File: src/rtl/irs_event_dma_arbiter_pkg.sv
// Shared types and word formatters for the IRS event-FIFO readout arbiter.
package irs_event_dma_arbiter_pkg;

    localparam int unsigned DATA_W = 16;
    localparam int unsigned WCNT_W = 12;
    localparam int unsigned IDLE_W = 12;

    localparam logic [3:0] HDR_MARK = 4'hD;

    typedef enum logic [2:0] {
        S_IDLE,
        S_NEXT,
        S_HDR,
        S_XFER,
        S_TRL,
        S_DONE
    } state_e;

    function automatic logic [DATA_W-1:0] hdr_word(input logic [1:0] addr);
        return {HDR_MARK, 2'b00, addr, 8'h00};
    endfunction

    // Trailer carries the abort flag in the MSB and the saturated word count below.
    function automatic logic [DATA_W-1:0] trl_word(input logic abort, input logic [WCNT_W-1:0] wcnt);
        return {abort, 3'b000, wcnt};
    endfunction

endpackage

File: src/rtl/irs_event_dma_arbiter_next_daughter.sv
// Lowest-set-bit finder: picks the next daughter still pending in the event mask.
module irs_event_dma_arbiter_next_daughter #(
    parameter int unsigned N     = 4,
    parameter int unsigned IDX_W = 2
) (
    input  logic [N-1:0]     mask_i,
    output logic [IDX_W-1:0] idx_o,
    output logic             none_left_o
);

    // Scan high to low so the lowest set bit is the last one written.
    always_comb begin
        idx_o       = '0;
        none_left_o = 1'b1;
        for (int i = int'(N) - 1; i >= 0; i--) begin
            if (mask_i[i]) begin
                idx_o       = IDX_W'(i);
                none_left_o = 1'b0;
            end
        end
    end

endmodule

File: src/rtl/irs_event_dma_arbiter.sv
// Sequences per-event readout of the IRS daughter buffers into the event FIFO,
// framing each daughter's data with a header and a word-count trailer.
module irs_event_dma_arbiter
    import irs_event_dma_arbiter_pkg::*;
#(
    parameter int unsigned NUM_DAUGHTERS = 4,
    parameter int unsigned MAX_DAUGHTERS = 4,
    parameter int unsigned NMXD_BITS     = 2,
    parameter int unsigned SPACE_MARGIN  = 4,
    parameter int unsigned TIMEOUT       = 4095
) (
    input  logic                     clk_i,
    input  logic                     rst_n_i,
    input  logic                     go_i,
    input  logic [MAX_DAUGHTERS-1:0] mask_i,
    input  logic [MAX_DAUGHTERS-1:0] irs_busy_i,
    output logic [NMXD_BITS-1:0]     irs_addr_o,
    input  logic [DATA_W-1:0]        irs_dat_i,
    input  logic                     irs_valid_i,
    input  logic                     irs_empty_i,
    output logic                     irs_read_o,
    input  logic [DATA_W-1:0]        event_space_i,
    output logic [DATA_W-1:0]        event_dat_o,
    output logic                     event_wr_o,
    output logic                     active_o,
    output logic                     done_o,
    output logic [1:0]               err_o
);

    state_e                   state_q, state_d;
    logic [MAX_DAUGHTERS-1:0] mask_q, mask_d, impl_mask;
    logic [NMXD_BITS-1:0]     addr_q, addr_d, nxt_idx;
    logic                     in_flight_q, in_flight_d;
    logic [WCNT_W-1:0]        wcnt_q, wcnt_d;
    logic [IDLE_W-1:0]        idle_q, idle_d;
    logic                     abort_q, abort_d;
    logic [1:0]               err_q, err_d;
    logic                     active_q, active_d;
    logic                     done_q, done_d;
    logic [DATA_W-1:0]        ev_dat_q, ev_dat_d;
    logic                     ev_wr_q, ev_wr_d;
    logic                     none_left, space_ok, margin_ok, busy_sel;

    irs_event_dma_arbiter_next_daughter #(
        .N     (MAX_DAUGHTERS),
        .IDX_W (NMXD_BITS)
    ) u_next (
        .mask_i      (mask_q),
        .idx_o       (nxt_idx),
        .none_left_o (none_left)
    );

    // Daughters at or above NUM_DAUGHTERS are not populated and never visited.
    always_comb begin
        impl_mask = '0;
        for (int i = 0; i < int'(MAX_DAUGHTERS); i++) begin
            impl_mask[i] = 1'(i < int'(NUM_DAUGHTERS));
        end
    end

    assign space_ok  = (event_space_i != '0);
    assign margin_ok = (event_space_i >= DATA_W'(SPACE_MARGIN));
    assign busy_sel  = irs_busy_i[addr_q];

    always_comb begin
        state_d     = state_q;
        mask_d      = mask_q;
        addr_d      = addr_q;
        in_flight_d = in_flight_q;
        wcnt_d      = wcnt_q;
        idle_d      = idle_q;
        abort_d     = abort_q;
        err_d       = err_q;
        active_d    = active_q;
        done_d      = 1'b0;
        ev_dat_d    = ev_dat_q;
        ev_wr_d     = 1'b0;
        irs_read_o  = 1'b0;

        case (state_q)
            S_IDLE: begin
                if (go_i) begin
                    mask_d   = mask_i & impl_mask;
                    err_d    = '0;
                    active_d = 1'b1;
                    state_d  = S_NEXT;
                end
            end
            S_NEXT: begin
                if (none_left) begin
                    done_d   = 1'b1;
                    active_d = 1'b0;
                    state_d  = S_DONE;
                end else begin
                    addr_d  = nxt_idx;
                    state_d = S_HDR;
                end
            end
            S_HDR: begin
                if (space_ok) begin
                    ev_wr_d     = 1'b1;
                    ev_dat_d    = hdr_word(2'(addr_q));
                    idle_d      = '0;
                    in_flight_d = 1'b0;
                    state_d     = S_XFER;
                end
            end
            S_XFER: begin
                // One read outstanding at a time; the margin guarantees room for its data.
                irs_read_o = !irs_empty_i && margin_ok && !in_flight_q;
                if (irs_valid_i) begin
                    in_flight_d = 1'b0;
                    ev_wr_d     = 1'b1;
                    ev_dat_d    = irs_dat_i;
                    wcnt_d      = (wcnt_q == '1) ? wcnt_q : wcnt_q + WCNT_W'(1);
                    idle_d      = '0;
                end else begin
                    idle_d = idle_q + IDLE_W'(1);
                end
                if (irs_read_o) begin
                    in_flight_d = 1'b1;
                end
                if (!busy_sel && irs_empty_i && !in_flight_q) begin
                    state_d = S_TRL;
                end else if (!irs_valid_i && idle_q == IDLE_W'(TIMEOUT - 1)) begin
                    err_d[0]    = 1'b1;
                    abort_d     = 1'b1;
                    in_flight_d = 1'b0;
                    state_d     = S_TRL;
                end
            end
            S_TRL: begin
                if (space_ok) begin
                    ev_wr_d        = 1'b1;
                    ev_dat_d       = trl_word(abort_q, wcnt_q);
                    mask_d[addr_q] = 1'b0;
                    wcnt_d         = '0;
                    abort_d        = 1'b0;
                    state_d        = S_NEXT;
                end
            end
            S_DONE: begin
                state_d = S_IDLE;
            end
            default: begin
                state_d = S_IDLE;
            end
        endcase

        if (go_i && state_q != S_IDLE) begin
            err_d[1] = 1'b1;
        end
    end

    always_ff @(posedge clk_i or negedge rst_n_i) begin
        if (!rst_n_i) begin
            state_q     <= S_IDLE;
            mask_q      <= '0;
            addr_q      <= '0;
            in_flight_q <= 1'b0;
            wcnt_q      <= '0;
            idle_q      <= '0;
            abort_q     <= 1'b0;
            err_q       <= '0;
            active_q    <= 1'b0;
            done_q      <= 1'b0;
            ev_dat_q    <= '0;
            ev_wr_q     <= 1'b0;
        end else begin
            state_q     <= state_d;
            mask_q      <= mask_d;
            addr_q      <= addr_d;
            in_flight_q <= in_flight_d;
            wcnt_q      <= wcnt_d;
            idle_q      <= idle_d;
            abort_q     <= abort_d;
            err_q       <= err_d;
            active_q    <= active_d;
            done_q      <= done_d;
            ev_dat_q    <= ev_dat_d;
            ev_wr_q     <= ev_wr_d;
        end
    end

    assign irs_addr_o  = addr_q;
    assign event_dat_o = ev_dat_q;
    assign event_wr_o  = ev_wr_q;
    assign active_o    = active_q;
    assign done_o      = done_q;
    assign err_o       = err_q;

endmodule
File: config.mk
export PLATFORM = ihp-sg13g2
export DESIGN_NAME = irs_event_dma_arbiter
export DESIGN_NICKNAME = d
export VERILOG_FILES = /design/src/rtl/irs_event_dma_arbiter_pkg.sv /design/src/rtl/irs_event_dma_arbiter_next_daughter.sv /design/src/rtl/irs_event_dma_arbiter.sv
export SDC_FILE = /design/constraint.sdc
export NUM_CORES = 1
export LEC_CHECK = 0
export BUFFER_PORTS_ARGS = -buffer_cell sg13g2_buf_2
export CORE_MARGIN = 17
export CORE_UTILIZATION = 60
export DETAILED_ROUTE_END_ITERATION = 16
export PLACE_DENSITY = 0.88
export SYNTH_ARGS = -nofsm -noshare
export SYNTH_HDL_FRONTEND = slang
export SYNTH_SLANG_ARGS = --single-unit
File: constraint.sdc
create_clock -name clk_i -period 2 [get_ports clk_i]
set_input_delay 0.2 -clock clk_i [delete_from_list [all_inputs] [get_ports clk_i]]
set_output_delay 0.2 -clock clk_i [all_outputs]
set_load 0.005 [all_outputs]
==> results by group, run 1 <==
Hold path
  • Hold path depth: 3
  • Worst Hold End: mask_q[1]
  • Hold WC Path Type: input pin to register
  • HP Start: mask_i[1]

Synthesis
  • Seq/Total Area, Yosys: 50.1%
  • Seq cells post-synth: 56
  • Synth Cell Area: 5470 um2
  • Syn avg cell area: 16.5 um2
  • Synth cell types: 33
  • Ys Warns: 1
  • Synthesized Nets: 376
  • Post-Syn Instances: 331

Worst setup path
  • Reg2Reg Depth: 7
  • CP Launch Point: event_space_i[8]
  • R2r setup slk: 0.57 ns
  • Crit-path max cell delay: 0.46 ns
  • CP top delay family: simple AND/OR/NAND/NOR gates
  • WP data required: 2.10 ns
  • Critical path arrival: 1.64 ns
  • Reg-to-Reg End: event_dat_o[2]
  • CP Buf/Inv Count: 2
  • Crit-path max FO: 8
  • CP Capture Type: register
  • Worst setup path category: input pin to register
  • Critical path launch point type: input pin
  • Critical path depth: 7
  • Crit Reg-Reg Startpoint: state_q[2]
  • Worst-path cell chain: buf_2, nor4_1, nand4_1, a22oi_1, buf_1, nand2_1, o21ai_1
  • Critical-path top delay cell: a22oi_1

Layout
  • Layout area overhead: 13.0%
  • Final Net Count: 465
  • Finished Layout Cells: 418
  • # diodes: 0
  • Most common cell after layout, fill and taps aside: buf_2
  • Share of cells above drive strength 1: 20.6%
  • Most frequent cells in the layout: 69 x buf_2, 56 x dfrbpq_1, 46 x o21ai_1, 43 x nand2_1, 25 x buf_1
  • Register area: ~2700 um2
  • Layout filler cell count: 416
  • Multi-input gate area: 2410 um2

Global route
  • Global route overflow: 0
  • First-pass GRT wire length: 15,900 um
  • Number of global-route vias before repair: approximately 2,600
  • Largest net degree at the start of global routing: 9
  • Total track usage: 8.43%
  • Initial antenna violation count: 0

Detailed routing
  • DRC: 0
  • Starting DRT DRC Count: 197
  • DR WL/cell: approximately 24 um
  • Overall via count from detail_route: 2,693
  • DRT Wirelength: a little over 10,000 um
  • Final antenna-violating net count: 0
  • Vias per cell: 6.44
  • DRT Pass-1 Iters: 4

Pwr
  • Power consumption: 3500 uW
  • VDD IR max: 7.57 mV
  • Cell Pwr Density: approximately 570 nW/um2
  • Leak pwr: between 0.15 and 0.2 uW

STA
  • Max Fclk: 0.647 GHz
  • Max-slew violation count: 0
  • Setup ws final: 0.454 ns
  • Fin. Hold Viols: 0
  • Tmin final: between 1.5 and 2 ns
  • Final-report setup violation count: 0
  • RSZ-0062 raised after global routing: false
  • Pins over their fanout limit: 0
  • Clk_skew: roughly 0.0056 ns
  • Minimum hold slack: about 0.12 ns
  • Actual slew at the worst max-slew pin: around 0.44 ns
  • Max-Slew Margin vs Limit: just over 80%
  • Final worst-path cycle share: 77.3%
  • Setup TNS: 0 ns

Run
  • Max cap viols: 0

Die
  • I/O pin count: between 60 and 70
  • Full die area: 16,800 um2
  • FP Rows: 24
  • Initial core utilization: 63.5%
  • Tapcells: 0
  • Die Height: 130 um
  • Die extent in x: 130 um
  • Core footprint: 8620 um2

Clocking
  • CTS tree: built
  • Clk sinks: 56
  • CTS Hold Bufs: 0
  • CTS resizes: 0
  • Clock tree buffer depth: 2
  • TritonCTS Buffers: 9
  • Clock-pin transition on the worst setup and hold timing paths: 0.05 ns
  • Worst skew pair latency: 0.23 ns
  • H-tree Lvls: 3
  • Post-CTS Setup Bufs: 0
  • Root buf cell: buf_4

Placed design
  • Cell count after placement: a little over 400
  • DP HPWL: between 8000 and 9000 um
  • PortBufs: 68
  • Setup slack at placement: 0.242 ns
  • Routability cong.: between 0.5 and 0.6

Run status
  • Outcome: complete, no violations
-- cell usage after synthesis --
library cell	count	area, um2
inv_1	17	92.5
nand4_1	8	87.1
nor3_1	7	63.5
buf_4	4	58.1
a21o_1	6	76.2
buf_8	2	47.2
or4_1	1	14.5
and2_1	6	54.4
o21ai_1	46	417
xnor2_1	1	14.5
a21oi_1	21	191
nand2b_1	8	72.6
or3_1	1	12.7
nor2_1	21	152
nand2_1	43	312
nand3_1	7	63.5
buf_16	1	45.4
nand3b_1	3	38.1
dfrbpq_1	56	2740
nor2b_1	4	36.3
nor4_2	5	109
a22oi_1	20	217
and4_1	3	43.5
nor3_2	2	32.7
or2_1	3	27.2
buf_2	5	45.4
buf_1	4	29.0
mux2_1	11	200
nor4_1	6	65.3
and3_1	6	76.2
inv_2	1	7.26
xor2_1	1	14.5
a221oi_1	1	14.5
-- logic make-up after synthesis --
kind of cell | synth area share, %
buffers and inverters | 5.93
flip-flops | 50.1
XOR/XNOR | 0.530
AO/OA/AOI/OAI | 16.7
AND/OR/NAND/NOR | 23.0
multiplexers | 3.65
-- stage by stage --
stage                     utilization [%]  area [um2]
after floorplan                         -        5470
after global placement               70.2        6060
after detailed placement             70.2        6060
after CTS                            71.8        6190
after global routing                 71.8        6190
final                                71.8        6190
-- state kept, by name (all words and copies together) (netlist names) --
register,count
event_dat_o,16
idle_q,12
wcnt_q,12
mask_q,4
state_q,3
err_o,2
irs_addr_o,2
abort_q,1
active_o,1
done_o,1
event_wr_o,1
in_flight_q,1
-- layer usage --
layer | vias up | global-route usage (%) | routed length, um
Metal1 | 1402 | - | -
Metal2 | 1205 | 23.3 | 5510
Metal3 | 86 | 11.7 | 4100
Metal4 | 0 | 0.114 | 469
Metal5 | - | 0 | 0
-- layout make-up --
cell class,count,share of cell area [%]
Multi-Input combinational cell,241,38.9
Clock buffer,9,2.11
Sequential cell,56,44.3
Timing Repair Buffer,94,13.0
Inverter,18,1.61
-- tightest hold or removal path, delay by kind of cell --
kind	cells	cell delay, ns
and+or+nand+nor	2	0.07
buffers and inverters	1	0.06
-- where the power goes --
part           switching (uW)  total (uW)  internal, uW
registers                 164        2140          1980
clock network             212         378           166
logic                     551         981           430
-- how the worst max path moves through the flow --
stage / end / slack, ns
6_report: event_dat_o[2] / 0.45
5_1_grt: event_dat_o[4] / 0.36
4_1_cts: event_dat_o[2] / 0.48
3_5_place_dp: event_dat_o[2] / 0.24
3_3_place_gp: event_dat_o[1] / 0.35
2_1_floorplan: wcnt_q[10] / 0.81
Note: power is estimated with default switching activity, not from simulation.
==> run 2: changes to the inputs <==
CORE_UTILIZATION = 50   (was 60)
PLACE_DENSITY = 0.78   (was 0.88)
clock period = 1.4 ns   (was 2 ns; I/O delays follow)
==> run 2 against run 1 <==
  * Design area up 2.1%
  * Cell count up 2.6%
  * Combinational power up 49%
  * Power up 45%
  * Clock skew up 0.0013 ns
  * Sequential share of layout area down 0.93 points
  * Non-clock buffer count up 11
  * Setup slack worse by 0.33 ns
  * Die area up 15%
  * Critical path type is now register to register
  * Critical endpoint is now event_dat_o[6]
==> results by group, run 2 (same netlist as run 1, synthesis figures left out) <==
Run status
  • Outcome: complete, no violations

Die
  • Die Height: between 100 and 150 um
  • Die extent in x: about 140 um
  • I/O pin count: 69
  • Tapcells: 0
  • FP Rows: 27
  • Initial core utilization: 51.5%
  • Full die area: 19,200 um2
  • Core footprint: approximately 11,000 um2

Hold path
  • Hold WC Path Type: input pin to register
  • HP Start: mask_i[2]

Placed design
  • DP HPWL: 8530 um
  • Routability cong.: 0.481
  • PortBufs: 68
  • Placed cell area: 6160 um2

Layout
  • Final Net Count: about 480
  • Max reg flops: 16
  • # diodes: 0
  • Final Cell Area: around 6300 um2
  • Layout filler cell count: 567
  • Most common cell after layout, fill and taps aside: buf_2
  • Layout area overhead: 15.4%
  • Share of cells above drive strength 1: 21.2%
  • Most frequent cells in the layout: 70 x buf_2, 56 x dfrbpq_1, 46 x o21ai_1, 43 x nand2_1, 32 x buf_1

Global route
  • First-pass GRT wire length: 16,700 um
  • Number of global-route vias before repair: 2,697
  • Global route overflow: 0
  • Total track usage: 7.62%
  • Initial antenna violation count: 0
  • Largest net degree at the start of global routing: 9

Clocking
  • H-tree Lvls: 3
  • Clk sinks: 56
  • CTS Hold Bufs: 0
  • Root buf cell: buf_4
  • Worst skew pair latency: 0.23 ns
  • TritonCTS Buffers: 9
  • Clock tree buffer depth: 2
  • CTS tree: built
  • Clock-pin transition on the worst setup and hold timing paths: 0.05 ns

Detailed routing
  • DRT Pass-1 Iters: 4
  • Final antenna-violating net count: 0
  • Starting DRT DRC Count: 219
  • DR WL/cell: between 20 and 25 um
  • DRC: 0
  • Vias per cell: 6.31
  • DRT Wirelength: between 10,000 and 15,000 um
  • Overall via count from detail_route: 2,706

Worst setup path
  • Critical path launch point type: register
  • Crit-path max cell delay: 0.25 ns
  • Crit Reg-Reg Startpoint: state_q[0]
  • Critical path arrival: roughly 1.4 ns
  • WP data required: 1.51 ns
  • Critical-path top delay cell: dfrbpq_1
  • CP top delay family: simple AND/OR/NAND/NOR gates
  • Worst-path cell chain: nor2b_1, and2_1, a22oi_1, buf_8, buf_1, nand2_1, o21ai_1
  • Crit-path max FO: 8
  • Worst setup path category: register to register
  • CP Capture Type: register
  • CP Launch Point: state_q[0]
  • CP Buf/Inv Count: 2

STA
  • Final-report setup violation count: 0
  • Pins over their fanout limit: 0
  • Minimum hold slack: 0.0614 ns
  • Max-Slew Margin vs Limit: 89.9%
  • Actual slew at the worst max-slew pin: between 0.2 and 0.3 ns
  • Fin. Hold Viols: 0
  • Tmin final: around 1.3 ns
  • RSZ-0062 raised after global routing: false
  • Final worst-path cycle share: 90.8%
  • Max-slew violation count: 0
  • Clk_skew: 0.00686 ns
  • Max Fclk: just under 0.8 GHz

Pwr
  • VDD IR max: 10.7 mV
  • Leak pwr: 0.301 uW
  • Power consumption: about 5000 uW
  • Cell Pwr Density: 806 nW/um2

Run
  • Max cap viols: 0
-- run 2: changes by cell type in the layout (fill, tap and decap cells not counted), sizes merged --
cell and change:
buf +11
-- run 2: metrics by stage --
stage	setup slack [ns]	util (%)	setup TNS [ns]	instances
6_report	0.128	59.4	0	429
5_1_grt	0.0136	59.4	0	429
4_1_cts	0.0661	59.2	0	428
3_5_place_dp	-0.000765	58.0	-0.00120	419
3_3_place_gp	0.0642	58.0	0	419
2_1_floorplan	0.210	-	0	331
-- run 2: area by class of cell --
class                           count  area (um2)  share of cell area [%]
Timing Repair Buffer              105         929                    14.7
Inverter                           18        99.8                    1.58
Clock buffer                        9         131                    2.07
Multi-Input combinational cell    241        2420                    38.2
Sequential cell                    56        2740                    43.4
-- run 2: final timing paths --
check	endpoint	slack [ns]	cells past startpoint
worst max register to register	event_dat_o[6]	0.13	7
max in group asynchronous	wcnt_q[7]	0.86	3
worst min register to register	event_dat_o[13]	0.29	2
worst max-delay path	event_dat_o[6]	0.13	7
worst min-delay path	mask_q[2]	0.06	3
min in group asynchronous	idle_q[1]	0.17	1
-- run 2: report_power, final --
| group | switching (uW) | total, uW | internal (uW) |
|---|---|---|---|
| Sequential | 251 | 3080 | 2830 |
| Clock | 318 | 555 | 237 |
| Combinational | 785 | 1460 | 677 |
| Total | 1350 | 5090 | 3740 |
-- run 2: tightest hold or removal path: cells and delay by family --
kind	cells	cell delay (ns)
buffers and inverters	1	0.06
AND/OR/NAND/NOR	2	0.07
-- run 2: per-layer routing --
layer	GRT usage [%]	routed length, um	up-vias
Metal5	0	0	-
Metal4	0.0727	531	0
Metal3	11.1	4390	78
Metal2	20.5	5570	1212
Metal1	-	-	1416
-- run 2: timing repair --
action / in CTS / in global routing
endpoints found under the setup margin: 0 / 8
setup buffers: 0 / 1
resized for setup: 0 / 1
==> run 3: changes to the inputs <==
--- a/config.mk
+++ b/config.mk
@@ -10,4 +10,5 @@
 export CORE_UTILIZATION = 50
 export DETAILED_ROUTE_END_ITERATION = 16
+export MAX_ROUTING_LAYER = Metal4
 export PLACE_DENSITY = 0.78
 export SYNTH_ARGS = -nofsm -noshare
==> constraint.sdc (replaced) <==
create_clock -name clk_i -period 1.4 [get_ports clk_i]
set_input_delay 0.07 -clock clk_i [delete_from_list [all_inputs] [get_ports clk_i]]
set_output_delay 0.07 -clock clk_i [all_outputs]
set_load 0.005 [all_outputs]
==> run 3 against run 2 <==
  * Critical path depth did not move
  * Non-clock buffer count rose by 5
  * Maximum frequency fell by 0.54%
==> results by group, run 3 (same netlist as run 1, synthesis figures left out) <==
Run status
  • Outcome: complete, no violations

STA
  • Tmin final: 1.28 ns
  • Pins over their fanout limit: 0
  • Final worst-path cycle share: 91.3%
  • Actual slew at the worst max-slew pin: 0.276 ns
  • Max-Slew Margin vs Limit: 89.0%
  • Clk_skew: 0.00407 ns
  • Max-slew violation count: 0
  • Setup TNS: 0 ns
  • Final-report setup violation count: 0
  • Max Fclk: 0.782 GHz
  • RSZ-0062 raised after global routing: false
  • Fin. Hold Viols: 0

Detailed routing
  • Overall via count from detail_route: 2,750
  • Vias per cell: ~6.3
  • DRT Pass-1 Iters: 4
  • DRC: 0
  • DRT Wirelength: between 10,000 and 15,000 um
  • Starting DRT DRC Count: between 200 and 300
  • Final antenna-violating net count: 0
  • DR WL/cell: 24.3 um

Global route
  • First-pass GRT wire length: 16,800 um
  • GRT Metal4 Usage: 0%
  • Global route overflow: 0
  • Largest net degree at the start of global routing: 9
  • Metal3 usage: 11.3%
  • GR Util Metal2: 20.1%
  • Gr busiest metal: Metal2
  • Number of global-route vias before repair: between 2,000 and 3,000
  • Total track usage: about a tenth
  • Initial antenna violation count: 0

Clocking
  • H-tree Lvls: 3
  • Clock-pin transition on the worst setup and hold timing paths: ~0.05 ns
  • TritonCTS Buffers: 9
  • CTS tree: built
  • Worst skew pair latency: 0.23 ns
  • Root buf cell: buf_4
  • Clock tree buffer depth: 2
  • Clk sinks: 56

Layout
  • Final Net Count: 481
  • Max reg flops: 16
  • Final Cell Area: 6380 um2
  • Layout area overhead: 16.5%
  • Most frequent cells in the layout: 71 x buf_2, 56 x dfrbpq_1, 46 x o21ai_1, 43 x nand2_1, 33 x buf_1
  • # diodes: 0
  • Finished Layout Cells: 434
  • Share of cells above drive strength 1: around a fifth
  • Most common cell after layout, fill and taps aside: buf_2

Hold path
  • Hold path depth: 3
  • Hold WC Path Type: input pin to register
  • HP Start: mask_i[2]
  • Worst Hold End: mask_q[2]

Die
  • Core footprint: 10,600 um2
  • Tapcells: 0
  • Full die area: 19,200 um2
  • I/O pin count: 69
  • FP Rows: 27
  • Die extent in x: around 140 um
  • Die Height: 139 um
  • Initial core utilization: 51.5%

Placed design
  • Cell count after placement: 419
  • Routability cong.: 0.597
  • PortBufs: 68
  • DP HPWL: 8500 um
  • Placed cell area: 6150 um2

Worst setup path
  • Crit Reg-Reg Startpoint: state_q[2]
  • Worst setup path category: register to register
  • R2r setup slk: around 0.12 ns
  • Crit-path max FO: 6
  • Reg-to-Reg End: wcnt_q[6]
  • Critical path launch point type: register
  • Critical path arrival: 1.40 ns
  • Reg2Reg Depth: 7
  • CP Capture Type: register
  • WP data required: 1.53 ns

Pwr
  • VDD IR max: 10.1 mV
  • Cell Pwr Density: 803 nW/um2
  • Leak pwr: just under 0.3 uW

Run
  • Max cap viols: 0
## run 3: cell count changes in the layout (fill, tap and decap cells not counted), sizes merged
cell | before | now
dlygate4sd3 | 0 | 4
buf | 114 | 115
## run 3: worst max-delay path by stage
| stage | slack, ns | startpoint | endpoint |
|---|---|---|---|
| floorplan | 0.21 | state_q[2] | wcnt_q[10] |
| global placement | 0.12 | event_space_i[8] | event_dat_o[1] |
| detailed placement | 0.08 | event_space_i[8] | event_dat_o[0] |
| CTS | 0.11 | state_q[2] | wcnt_q[8] |
| global route | 0.04 | state_q[0] | event_dat_o[7] |
| finish | 0.12 | state_q[2] | wcnt_q[6] |
## run 3: metrics by stage
| step | hold WS (ns) | util (%) | power [uW] | setup slack (ns) |
|---|---|---|---|---|
| 6_report | 0.0106 | 60.0 | 5120 | 0.121 |
| 5_1_grt | 0.00886 | 60.0 | 5410 | 0.0448 |
| 4_1_cts | 0.00335 | 59.6 | 5110 | 0.106 |
| 3_5_place_dp | 0.232 | 57.9 | 4570 | 0.0751 |
| 3_3_place_gp | 0.228 | 57.9 | 4520 | 0.124 |
| 2_1_floorplan | 0.164 | - | 4090 | 0.210 |
## run 3: power by group
| group | internal, uW | switching, uW |
|---|---|---|
| Sequential | 2830 | 243 |
| Clock | 237 | 316 |
| Combinational | 688 | 809 |
| Total | 3750 | 1370 |
## run 3: layout make-up
class / instances / area, um2
Multi-Input combinational cell: 241 / 2420
Sequential cell: 56 / 2740
Fill cell: 569 / 4250
Inverter: 18 / 99.8
Timing Repair Buffer: 110 / 987
Clock buffer: 9 / 131
## run 3: layer usage
layer / wire length (um) / up-vias
Metal1: - / 1430
Metal4: 413 / 0
Metal3: 4500 / 82
Metal5: 0 / -
Metal2: 5620 / 1238
## run 3: repair_timing
action                     4_1_cts  5_1_grt
setup buffers                    0        2
hold buffers                     3        1
setup endpoints to repair        0        9
hold endpoints to repair         3        1
gates resized for setup          0        2
## run 3: worst max-delay path, cell delays in order (launching register included)
cell,delay [ns]
dfrbpq_1,0.23
nand3b_1,0.16
buf_2,0.12
buf_1,0.08
nor4_2,0.22
and3_1,0.19
o21ai_1,0.06
mux2_1,0.12
